===== config.mk =====
export PLATFORM = asap7
export DESIGN_NAME = uart_rx_core_flat
export DESIGN_NICKNAME = d
export VERILOG_FILES = /design/src/rtl/uart_rx_if.sv /design/src/rtl/uart_rx_core.sv /design/src/flat_wrapper.sv
export SDC_FILE = /design/constraint.sdc
export NUM_CORES = 1
export LEC_CHECK = 0
export ABC_AREA = 1
export BUFFER_PORTS_ARGS = -buffer_cell BUFx2_ASAP7_75t_R
export CAP_MARGIN = 10
export CORE_MARGIN = 1.2
export CORE_UTILIZATION = 55
export CORNER = TC
export DETAILED_ROUTE_END_ITERATION = 8
export GPL_ROUTABILITY_DRIVEN = 0
export PLACE_DENSITY = 0.75
export SLEW_MARGIN = 20
export SYNTH_ARGS = -nofsm -noshare
export SYNTH_HDL_FRONTEND = slang
export SYNTH_SLANG_ARGS = --single-unit

===== constraint.sdc =====
# times in ps, capacitances in fF
create_clock -name clk -period 560 [get_ports clk]
set_clock_uncertainty 20 [all_clocks]
set_input_delay 28 -clock clk [delete_from_list [all_inputs] [get_ports clk]]
set_output_delay 28 -clock clk [all_outputs]
set_load 0.5 [all_outputs]

===== src/rtl/uart_rx_if.sv =====
// Serial receive port bundle: line and frame configuration in, received character and status out.
interface uart_rx_if;
  logic        rx;
  logic        eight;
  logic        pen;
  logic        ohel;
  logic [18:0] k;
  logic        clr;
  logic [7:0]  data;
  logic        rxrdy;
  logic        ferr;
  logic        perr;
  logic        ovf;
  logic        busy;

  modport master (
    output rx, eight, pen, ohel, k, clr,
    input  data, rxrdy, ferr, perr, ovf, busy
  );

  modport slave (
    input  rx, eight, pen, ohel, k, clr,
    output data, rxrdy, ferr, perr, ovf, busy
  );
endinterface


===== src/rtl/uart_rx_core.sv =====
// UART receiver: mid-bit sampling of 7/8 data bits with optional parity, status flags and overrun.
module uart_rx_core (
  input  logic     clk,
  input  logic     reset,
  uart_rx_if.slave bus
);
  typedef enum logic [2:0] {IDLE, START, DATA, PARITY, STOP} state_t;

  state_t      state, state_nxt;
  logic        rx_p0, rxs, rxs_d;
  logic [18:0] cnt, k_l;
  logic        eight_l, pen_l, ohel_l;
  logic [2:0]  bit_idx;
  logic [7:0]  shreg;
  logic        perr_f;
  logic        start_det, half_hit, full_hit, last_bit;
  logic        busy, load_cfg, cnt_clr, shift_en, par_en, done;
  logic [7:0]  data_r;
  logic        rxrdy_r, ferr_r, perr_r, ovf_r;

  function automatic logic [18:0] clamp_k(input logic [18:0] kin);
    return (kin < 19'd4) ? 19'd4 : kin;
  endfunction

  assign start_det = rxs_d & ~rxs;
  assign half_hit  = (cnt == ({1'b0, k_l[18:1]} - 19'd1));
  assign full_hit  = (cnt == (k_l - 19'd1));
  assign last_bit  = (bit_idx == (eight_l ? 3'd7 : 3'd6));

  // Line synchronizer; rxs_d holds the previous synchronized value for edge detect
  always_ff @(posedge clk) begin
    if (!reset) begin
      rx_p0 <= 1'b1;
      rxs   <= 1'b1;
      rxs_d <= 1'b1;
    end else begin
      rx_p0 <= bus.rx;
      rxs   <= rx_p0;
      rxs_d <= rxs;
    end
  end

  always_ff @(posedge clk) begin
    if (!reset) state <= IDLE;
    else        state <= state_nxt;
  end

  always_comb begin
    state_nxt = state;
    case (state)
      IDLE:    if (start_det) state_nxt = START;
      START:   if (half_hit)  state_nxt = rxs ? IDLE : DATA;
      DATA:    if (full_hit && last_bit) state_nxt = pen_l ? PARITY : STOP;
      PARITY:  if (full_hit)  state_nxt = STOP;
      STOP:    if (full_hit)  state_nxt = IDLE;
      default: state_nxt = IDLE;
    endcase
  end

  always_comb begin
    busy     = 1'b1;
    load_cfg = 1'b0;
    cnt_clr  = 1'b0;
    shift_en = 1'b0;
    par_en   = 1'b0;
    done     = 1'b0;
    case (state)
      IDLE: begin
        busy     = 1'b0;
        load_cfg = start_det;
        cnt_clr  = 1'b1;
      end
      START:  cnt_clr = half_hit;
      DATA: begin
        shift_en = full_hit;
        cnt_clr  = full_hit;
      end
      PARITY: begin
        par_en  = full_hit;
        cnt_clr = full_hit;
      end
      STOP: begin
        done    = full_hit;
        cnt_clr = full_hit;
      end
      default: busy = 1'b0;
    endcase
  end

  always_ff @(posedge clk) begin
    if (!reset)       cnt <= '0;
    else if (cnt_clr) cnt <= '0;
    else              cnt <= cnt + 19'd1;
  end

  // Frame configuration is frozen at start detect so mid-frame input changes are ignored
  always_ff @(posedge clk) begin
    if (load_cfg) begin
      k_l     <= clamp_k(bus.k);
      eight_l <= bus.eight;
      pen_l   <= bus.pen;
      ohel_l  <= bus.ohel;
      shreg   <= '0;
      bit_idx <= '0;
      perr_f  <= 1'b0;
    end
    if (shift_en) begin
      shreg[bit_idx] <= rxs;
      bit_idx        <= bit_idx + 3'd1;
    end
    if (par_en) perr_f <= (((^shreg) ^ rxs) != ohel_l);
  end

  // Completion outranks clr; ovf compares against rxrdy as it stood before this edge
  always_ff @(posedge clk) begin
    if (!reset) begin
      data_r  <= '0;
      rxrdy_r <= 1'b0;
      ferr_r  <= 1'b0;
      perr_r  <= 1'b0;
      ovf_r   <= 1'b0;
    end else if (done) begin
      data_r  <= shreg;
      rxrdy_r <= 1'b1;
      perr_r  <= perr_f;
      ferr_r  <= ~rxs;
      ovf_r   <= ovf_r | rxrdy_r;
    end else if (bus.clr) begin
      rxrdy_r <= 1'b0;
      ferr_r  <= 1'b0;
      perr_r  <= 1'b0;
      ovf_r   <= 1'b0;
    end
  end

  assign bus.data  = data_r;
  assign bus.rxrdy = rxrdy_r;
  assign bus.ferr  = ferr_r;
  assign bus.perr  = perr_r;
  assign bus.ovf   = ovf_r;
  assign bus.busy  = busy;
endmodule


===== src/flat_wrapper.sv =====
// flat-port wrapper written by rule: the top's interface ports become plain ports
module uart_rx_core_flat 
  (clk, reset, bus_rx, bus_eight, bus_pen, bus_ohel, bus_k, bus_clr, bus_data, bus_rxrdy, bus_ferr, bus_perr, bus_ovf, bus_busy);
  uart_rx_if bus_i ();
  input  logic clk;
  input  logic reset;
  input wire logic [$bits(bus_i.rx)-1:0] bus_rx;
  input wire logic [$bits(bus_i.eight)-1:0] bus_eight;
  input wire logic [$bits(bus_i.pen)-1:0] bus_pen;
  input wire logic [$bits(bus_i.ohel)-1:0] bus_ohel;
  input wire logic [$bits(bus_i.k)-1:0] bus_k;
  input wire logic [$bits(bus_i.clr)-1:0] bus_clr;
  output wire logic [$bits(bus_i.data)-1:0] bus_data;
  output wire logic [$bits(bus_i.rxrdy)-1:0] bus_rxrdy;
  output wire logic [$bits(bus_i.ferr)-1:0] bus_ferr;
  output wire logic [$bits(bus_i.perr)-1:0] bus_perr;
  output wire logic [$bits(bus_i.ovf)-1:0] bus_ovf;
  output wire logic [$bits(bus_i.busy)-1:0] bus_busy;
  assign bus_i.rx = bus_rx;
  assign bus_i.eight = bus_eight;
  assign bus_i.pen = bus_pen;
  assign bus_i.ohel = bus_ohel;
  assign bus_i.k = bus_k;
  assign bus_i.clr = bus_clr;
  assign bus_data = bus_i.data;
  assign bus_rxrdy = bus_i.rxrdy;
  assign bus_ferr = bus_i.ferr;
  assign bus_perr = bus_i.perr;
  assign bus_ovf = bus_i.ovf;
  assign bus_busy = bus_i.busy;
  uart_rx_core u_core (.clk(clk), .reset(reset), .bus(bus_i));
endmodule

==> results of run 1 <==
## cells by family (layout without fill, tap and decap cells)
family / Yosys count / count (layout) / synth area share
AO/OA/AOI/OAI: 121 / 121 / 0.138
AND/OR/NAND/NOR: 339 / 339 / 0.405
XOR/XNOR: 92 / 92 / 0.157
flip-flops: 71 / 71 / 0.220
buffers and inverters: 127 / 223 / 0.0794
## power by group
part / switching (uW) / internal (uW)
registers: 32.5 / 176
clock network: 63.1 / 53.0
logic: 234 / 170
total: 329 / 399
## state kept, by name, summed over array words and instances (netlist names), 3 cells and up
| name | flops |
|---|---|
| u_core.bit_idx | 3 |
| u_core.bus.data | 8 |
| u_core.state | 3 |
| u_core.cnt | 19 |
| u_core.shreg | 8 |
| u_core.k_l | 19 |
## synthesized netlist by cell type
library cell and number:
OAI22x1 2, AOI211x1 2, NOR3x2 10, OR4x1 3, INVx2 2, XNOR2x1 1
NAND3x1 43, AND4x2 1, AO21x2 1, BUFx3 4, BUFx6f 5, AND4x1 7
DFFHQNx1 71, AO32x1 1, XNOR2x2 29, NAND2x1 94, AND2x2 14, XOR2x1 3
OA21x2 10, BUFx4f 2, AOI22x1 1, OR3x1 5, AO21x1 39, BUFx2 14
NAND2x2 12, AND3x1 33, OAI21x1 42, BUFx12f 3, XOR2x2 59, NOR2x1 78
AOI21x1 23, INVx1 97, NOR2x2 11, NOR3x1 21, NAND3x2 1, OR5x1 2
OR2x2 4
## through the flow
stage               hold slack [ps]  total power, uW  std cells  cell area [sq um]
floorplan                      16.0              572        750               94.2
global placement               26.9              599        860               97.1
detailed placement             27.2              603        860               97.1
CTS                          0.0454              727        939                104
global route                   2.98              752        940                104
finish                         5.21              728        940                104
## routing by layer
metal,track usage,up-vias,routed length [um]
M6,0,0,0
M3,0.212,243,972
M1,-,2561,-
M7,0,-,0
M4,0.0210,42,124
M5,0.0246,0,49
M2,0.198,3470,669
## path summary, 6_finish.rpt
path                 start              to  slack [ps]  depth (start not counted)
min reg2reg   u_core.rx_p0      u_core.rxs          27                          1
min                bus_clr  u_core.bus.ovf           5                          6
max          u_core.k_l[2]   u_core.cnt[0]          58                         11
max reg2reg  u_core.k_l[2]   u_core.cnt[0]          58                         11
## worst max-delay path: stages, from the launching register on
cell	delay, ps
DFFHQNx1	80
NAND2x2	43
NOR2x2	46
NAND2x2	38
NOR2x2	28
XOR2x2	34
XOR2x2	38
AND3x1	29
NAND3x1	13
OAI21x1	13
BUFx3	70
NOR3x1	28
## cell type report
cell class | count | area, sq um | share of cell area
tap | 94 | 2.74 | 0.0264
multi-input combinational | 552 | 66.0 | 0.635
clock inverter | 6 | 0.802 | 0.00771
sequential | 71 | 20.7 | 0.199
inverter | 99 | 4.36 | 0.0419
timing repair buffer | 108 | 8.02 | 0.0771
clock buffer | 10 | 1.36 | 0.0130
==> results.md, run 1 <==
* Routed wire per std cell at 1.93 um
* Endpoint class of the critical path: register
* Final Routed Wirelength at 1810 um
* Headroom to the max-slew limit at 0.572
* TritonCTS buffer count at 9
* Hold_buf cts at 63
* Number of primary I/O pins at 39
* Most area-consuming cells after synthesis: DFFHQNx1 22%, XOR2x2 10%, NAND2x1 8.7%
* Commonest cells after routing, fill and taps aside: 102 x BUFx2, 97 x INVx1, 94 x NAND2x1, 78 x NOR2x1, 71 x DFFHQNx1
* Filler cell count at 836
* Total via count in the routed design at 6316
* Cell leakage power at 0.0834 uW
* First-pass detailed-route iteration total at 4
* Final TNS setup at 0 ps
* Maximum fanout along the worst path at 19
* Antenna diode instance count at 0
* Data required time at the worst endpoint at 599 ps
* CP Data Arrival Time at 541 ps
* Nature of the critical path startpoint: register
* Worst-Margin Slew at 137 ps
* Worst Setup Path Type: register to register
* Commonest non-fill, non-tap cell in the layout: BUFx2
* Number of clock sinks at 71
* Number of buffers on the longest clock path at 2
* Detail Placement HPWL at 1440 um
* Leftover overflow at the end of global routing at 0
* Initial DRC count at 86
* Combined area of all synthesized cells at 94.2 sq um
* Die width at 15.5 um
* Post-layout min period at 502 ps
* Count of synthesis-stage warnings from yosys at 1
* Power density over the cells at 7010 nW/um^2
* Final setup violation count at 0
* Area leader, netlist: DFFHQNx1
* Antenna-violating nets left at 0
* Port Buf Inserts at 38
* Worst setup timing slack at the placement stage at 73.3 ps
* Number of nets in the layout at 867
* Clk pin slew, worst setup/hold paths at 25 ps
* Htree depth at 3
* Count of pins over their slew limit at 0
* Vias per cell at 6.72
* Final worst setup slack at 58.0 ps
* Mean post-synth cell area at 0.126 sq um
* Total number of placement rows at 47
* Post-route DRC violation count at 0
* Count of distinct cell types in the synthesized netlist at 37
* Sequential area share after synthesis at 0.220
* Proportion of netlist area held by the largest area contributor at 0.220
* Finished Core Util at 0.629
* Number of buffers added for setup after CTS at 0
* Post-synthesis register bit count at 71
* Global-route wire length before repair at 2970 um
* Final clock period utilization by the worst path at 0.896
* Core area at 165 sq um
* Area of the die at 240 sq um
* Run status: completed
* Die extent in y at 15.5 um
* Gr usage total at 0.0948
* Post-synthesis net count at 776
* Proportion of layout cells with a drive suffix above 1 at 0.329
* Resized Gates After CTS at 0
* Count of final hold-check violations at 0
* Effective utilization at floorplan at 0.570
* Vias in the first global route at 6219
* Maximum vdd drop at 0.00212 V
* HP Class: input pin to register
* Post-Synthesis Cells at 750
* RSZ-0062 raised after global routing: false
* Clock insertion delay at the later pin of the skew report at 66 ps
* Maximum achievable frequency at 1990 MHz
* Clock tree from TritonCTS: built
* Area grow syn2layout at 10.4%
* Pin count of the biggest net entering global routing at 25
* Reported max-cap violation count at 0
* CTS Root Buffer Type: BUFx4
(Power assumes the default switching activity.)
==> run 2, diff against run 1 <==
CORE_MARGIN = unset   (was 1.2)
==> run 2 against run 1 <==
Cell count stayed put. Sequential cell count stayed put. Setup slack better by 28 ps. Clock power is 4% higher. Non-clock buffer count is 2 lower. Final area hardly changed. First-iteration DRC count is 45% higher. Maximum frequency is 5.8% higher. Critical path depth is 1 higher. Count of clock-buffer cells in the layout is 2 higher. Largest cell class unchanged.
==> results.md, run 2 (synthesis gave the netlist of run 1 again) <==
* Run status: completed
* Antenna-violating nets left at 0
* Final setup violation count at 0
* Data required time at the worst endpoint at 595 ps
* Post-route DRC violation count at 0
* Final clock period utilization by the worst path at 0.847
* Total via count in the routed design at 6313
* First-pass detailed-route iteration total at 4
* Power density over the cells at 7040 nW/um^2
* Global-route wire length before repair at 2930 um
* Number of buffers on the longest clock path at 2
* Commonest non-fill, non-tap cell in the layout: BUFx2
* RSZ-0062 raised after global routing: false
* Reported max-cap violation count at 0
* Cell type with the highest occurrence count on the critical path: NAND2x2
* Clk pin slew, worst setup/hold paths at 26 ps
* Number of nets in the layout at 865
* Filler cell count at 867
* Maximum fanout along the worst path at 19
* Largest regs: u_core.cnt x19, u_core.k_l x19
* Slowest stage delay, CP at 80 ps
* Leftover overflow at the end of global routing at 0
* Nature of the critical path startpoint: register
* Pin count of the biggest net entering global routing at 25
* Commonest cells after routing, fill and taps aside: 102 x BUFx2, 97 x INVx1, 94 x NAND2x1, 78 x NOR2x1, 71 x DFFHQNx1
* Effective utilization at floorplan at 0.558
* Area of the die at 228 sq um
* Maximum achievable frequency at 2110 MHz
* Final-layout worst hold slack at 4.27 ps
* Count of pins over their slew limit at 0
* Finished Core Util at 0.617
* Final TNS setup at 0 ps
* Post-layout min period at 474 ps
* Clock insertion delay at the later pin of the skew report at 65 ps
* HP Class: input pin to register
* Post-Place Cell Area at 97.2 sq um
* Vias per cell at 6.72
* Number of clock sinks at 71
* Antenna diode instance count at 0
* Core area at 169 sq um
* Standard cell with the maximum stage delay on the critical path: DFFHQNx1
* Die width at 15.1 um
* Number of buffers added for setup after CTS at 0
* Detail Placement HPWL at 1450 um
* Endpoint class of the critical path: register
* Initial DRC count at 125
* Area grow syn2layout at 10.4%
* Clock tree from TritonCTS: built
* Number of primary I/O pins at 39
* Post-Layout Inst Area at 104 sq um
* Headroom to the max-slew limit at 0.508
* Worst Setup Path Type: register to register
* Cell leakage power at 0.0836 uW
* Maximum vdd drop at 0.00213 V
* Htree depth at 3
* Final Routed Wirelength at 1820 um
* Count of final hold-check violations at 0
* Die extent in y at 15.1 um
* Worst-Margin Slew at 157 ps
* TritonCTS buffer count at 9
* Vias in the first global route at 6218
* CTS Root Buffer Type: BUFx4
* Port Buf Inserts at 38
* Proportion of layout cells with a drive suffix above 1 at 0.327
* Routed wire per std cell at 1.93 um
* Post-layout power at 732 uW
* Cells along the critical path: NAND2x2 -> NOR2x2 -> NAND2x2 -> NOR2x2 -> AO21x2 -> NAND2x2 -> NAND2x2 -> NOR2x2 -> NAND2x2 -> NOR2x2 -> OA21x2 -> BUFx2
* Gr usage total at 0.101
* Total number of placement rows at 48
* CP Data Arrival Time at 509 ps
-- run 2: changes by cell type in the layout (fill, tap and decap cells not counted) --
cell / before / now
BUFx6f: 1 / 2
INVx6: 2 / 0
BUFx10: 0 / 1
INVx5: 1 / 2
BUFx3: 5 / 3
INVx3: 2 / 1
-- run 2: stage by stage --
step | cells | setup slack, ps
finish | 940 | 85.7
global route | 940 | 69.9
CTS | 940 | 89.4
detailed placement | 861 | 94.0
global placement | 861 | 102
floorplan | 750 | 138
-- run 2: worst paths after layout --
path / start / slack, ps / endpoint / depth (start not counted)
max reg2reg: u_core.k_l[2] / 86 / u_core.bus.rxrdy / 12
min reg2reg: u_core.rx_p0 / 24 / u_core.rxs / 1
max: u_core.k_l[2] / 86 / u_core.bus.rxrdy / 12
min: bus_k[2] / 4 / u_core.k_l[2] / 4
-- run 2: cell type report --
cell class	instances	area [sq um]	share of cell area
Multi-Input combinational cell	552	66.0	0.634
Sequential cell	71	20.7	0.199
Timing Repair Buffer	106	7.92	0.0761
Inverter	99	4.36	0.0419
Tap cell	96	2.80	0.0269
Clock buffer	12	1.63	0.0157
Clock inverter	4	0.598	0.00575
-- run 2: critical path, delay by kind of cell, from the launching register on --
kind,cells,cell delay (ps)
DFF,1,80
and+or+nand+nor,9,263
AOI/OAI and AO/OA,2,75
buffers and inverters,1,17
-- run 2: report_power, final --
part | internal, uW | total (uW) | switching (uW)
Sequential | 176 | 209 | 32.2
Combinational | 169 | 402 | 233
Clock | 60.0 | 121 | 60.9
Total | 405 | 732 | 326
-- run 2: what timing repair did --
| action | in CTS | in global routing |
|---|---|---|
| setup endpoints to repair | 0 | 0 |
| gates resized for setup | 0 | 0 |
| hold buffers | 63 | 0 |
| hold endpoints to repair | 37 | 0 |
-- run 2: per-layer routing --
metal  GRT usage  up-vias  wire [um]
M6             0        0          0
M2         0.215     3473        693
M7             0        -          0
M4        0.0157       39        105
M3         0.226      240        971
M5        0.0261        0         45
M1             -     2561          -
==> run 3, diff against run 2 <==
ABC_AREA = 0   (was 1)
PLACE_DENSITY = 0.79   (was 0.75)
clock period = 400 ps   (was 560 ps; I/O delays follow)
==> run 3 against run 2 <==
The run now ends with setup timing unresolved. Non-clock buffer count rose by 108. Critical path depth shrank 2. Area after synthesis fell by 26%. Sequential share of layout area grew 2.9 points. Routed wire length down 15%. Hold slack worse by 0.74 ps. Critical path type unchanged. Critical endpoint is now u_core.cnt[0].
==> results.md, run 3 <==
* Final Routed Wirelength at 1540 um
* Leftover overflow at the end of global routing at 0
* Proportion of layout cells with a drive suffix above 1 at 0.548
* CTS Root Buffer Type: BUFx4
* Post-synthesis register bit count at 71
* Die width at 13.3 um
* Flop-to-flop setup slack at -21 ps
* Layout Cells excl Fill at 814
* Number of buffers on the longest clock path at 2
* WP buf/inv at 2
* Synthesized-area fraction occupied by adder cells at 0
* Antenna diode instance count at 0
* Cell Count Post-Placement at 704
* Antenna-violating nets left at 0
* Commonest non-fill, non-tap cell in the layout: BUFx2
* Count of distinct cell types in the synthesized netlist at 38
* Total via count in the routed design at 5557
* Count of final hold-check violations at 0
* Most area-consuming cells after synthesis: DFFHQNx1 30%, XNOR2x2 10%, NAND2x1 7.2%
* Number of primary I/O pins at 39
* Post-synthesis net count at 558
* Number of gates on the worst path with buffers counted at 10
* Leading register cell type out of synthesis: DFFHQNx1
* Mean post-synth cell area at 0.132 sq um
* Combined area of all synthesized cells at 70.1 sq um
* Leading cell types by count after synthesis: 71 x DFFHQNx1, 58 x NAND2x1, 45 x XNOR2x2
* RSZ-0062 raised after global routing: true
* TritonCTS buffer count at 9
* Sequential area share after synthesis at 0.295
* Number of clock sinks at 71
* Core area at 124 sq um
* Clock insertion delay at the later pin of the skew report at 65 ps
* Dominant combinational cell family by area after synthesis: simple AND/OR/NAND/NOR gates
* Htree depth at 3
* Pin count of the biggest net entering global routing at 24
* Gr usage total at 0.108
* HP Class: input pin to register
* Cells along the critical path: BUFx3 -> AND4x1 -> AND4x1 -> XNOR2x2 -> OR5x1 -> OR5x1 -> OA21x2 -> OA211x2 -> BUFx6f -> AND2x2
* Simple logic cell fraction of the synthesized area at 0.315
* Reg2reg path depth at 10
* Slowest stage delay, CP at 64 ps
* Clk pin slew, worst setup/hold paths at 24 ps
* Routed wire per std cell at 1.89 um
* CP Data Arrival Time at 463 ps
* Final setup violation count at 41
* Maximum fanout along the worst path at 10
* Share of the synthesized netlist area taken by xor and xnor gates at 0.172
* Share of the synthesized area in compound gates (AO/OA/AOI/OAI) at 0.156
* Final worst setup slack at -20.9 ps
* Area leader, netlist: DFFHQNx1
* Count of synthesis-stage warnings from yosys at 1
* Endpoint class of the critical path: register
* Final TNS setup at -475 ps
* Initial DRC count at 82
* Post-route DRC violation count at 0
* Failing checks: setup timing
* Nature of the critical path startpoint: register
* Data required time at the worst endpoint at 442 ps
* Post-synth ARST share at 0
* Reported max-cap violation count at 0
* Port Buf Inserts at 38
* Final-layout worst hold slack at 3.53 ps
* Critical register-to-register path startpoint: u_core.k_l[7]
* Vias in the first global route at 5344
* Most common cell in the synthesized netlist: DFFHQNx1
* Maximum achievable frequency at 2380 MHz
* End point of the critical path: u_core.cnt[0]
* First-pass detailed-route iteration total at 4
* Worst Setup Path Type: register to register
* Headroom to the max-slew limit at 0.692
* Area grow syn2layout at 29.7%
* Standard cell with the maximum stage delay on the critical path: DFFHQNx1
* Largest regs: u_core.cnt x19, u_core.k_l x19
* Worst-Margin Slew at 98.4 ps
* Post-Synthesis Cells at 532
* Vias per cell at 6.83
* R2R Path End: u_core.cnt[0]
* Global-route wire length before repair at 2480 um
* Clock tree from TritonCTS: built
* Area of the die at 177 sq um
* Detail Placement HPWL at 1110 um
* Post-layout power at 1180 uW
* Maximum vdd drop at 0.00777 V
* Number of nets in the layout at 753
* Final clock period utilization by the worst path at 1.05
* Proportion of netlist area held by the largest area contributor at 0.295
* Power density over the cells at 13000 nW/um^2
* Filler cell count at 552
* Count of pins over their slew limit at 0
* Die extent in y at 13.3 um
* Run status: complete, but fails checks
* Cell leakage power at 0.0885 uW
* Total number of placement rows at 41
* Effective utilization at floorplan at 0.564
* Commonest cells after routing, fill and taps aside: 115 x BUFx2, 86 x BUFx3, 71 x DFFHQNx1, 56 x NAND2x1, 45 x XNOR2x2
* Post-layout min period at 421 ps
* Beginning of the critical path: u_core.k_l[7]
* Family with the most delay on the worst path: simple AND/OR/NAND/NOR gates
* Finished Core Util at 0.731
run 3: cell type report:
type | count | area, sq um | area share
inverters | 34 | 1.49 | 0.0164
repair buffers | 214 | 18.1 | 0.199
multi-input cells | 397 | 46.4 | 0.510
well taps | 82 | 2.39 | 0.0263
flip-flops and latches | 71 | 20.7 | 0.228
clock inverters | 1 | 0.0729 | 0.000802
clock buffers | 15 | 1.79 | 0.0197
run 3: metal layers:
metal	GRT usage	vias to the layer above	routed length (um)
M1	-	2241	-
M2	0.214	3030	543
M3	0.247	256	847
M4	0.0327	30	116
M5	0.0292	0	33
M6	0	0	0
M7	0	-	0
run 3: repair_timing:
action	in CTS	in global routing
hold buffers	74	1
gates cloned	0	1
endpoints found under the hold margin	40	1
pin swaps	18	7
gates resized for setup	12	1
setup endpoints to repair	36	40
setup buffers	13	5
run 3: worst min-delay path by stage:
stage,from,to,slack (ps),cells past startpoint
2_1_floorplan,bus_k[2],u_core.k_l[2],6,2
3_3_place_gp,bus_ohel,u_core.ohel_l,25,2
3_5_place_dp,bus_k[0],u_core.k_l[0],25,2
4_1_cts,bus_clr,u_core.bus.rxrdy,0.7,5
5_1_grt,bus_pen,u_core.pen_l,0.1,5
6_report,bus_pen,u_core.pen_l,4,5
run 3: cell families after synthesis:
logic type | after synthesis
xor gates and xnor gates | 75
DFF | 71
and+or+nand+nor | 224
AOI/OAI and AO/OA | 97
buffers and inverters | 65
run 3: tightest hold or removal path: cells and delay by family:
kind / cells / cell delay, ps
AOI/OAI and AO/OA: 1 / 17
buffers and inverters: 3 / 48
and+or+nand+nor: 1 / 18
run 3: through the flow:
stage,setup WS (ps),cell area (sq um)
2_1_floorplan,-29.4,70.9
3_3_place_gp,-21.1,80.7
6_report,-20.9,90.9
4_1_cts,-13.4,90.2
3_5_place_dp,-29.5,80.7
5_1_grt,-29.2,90.9
run 3: power by group:
| part | total [uW] | internal, uW | switching, uW | leakage (uW) |
|---|---|---|---|---|
| sequential | 331 | 284 | 47.2 | 0.0157 |
| clock | 157 | 81.9 | 74.6 | 0.00234 |
| combinational | 691 | 405 | 286 | 0.0704 |
| total | 1180 | 771 | 408 | 0.0885 |
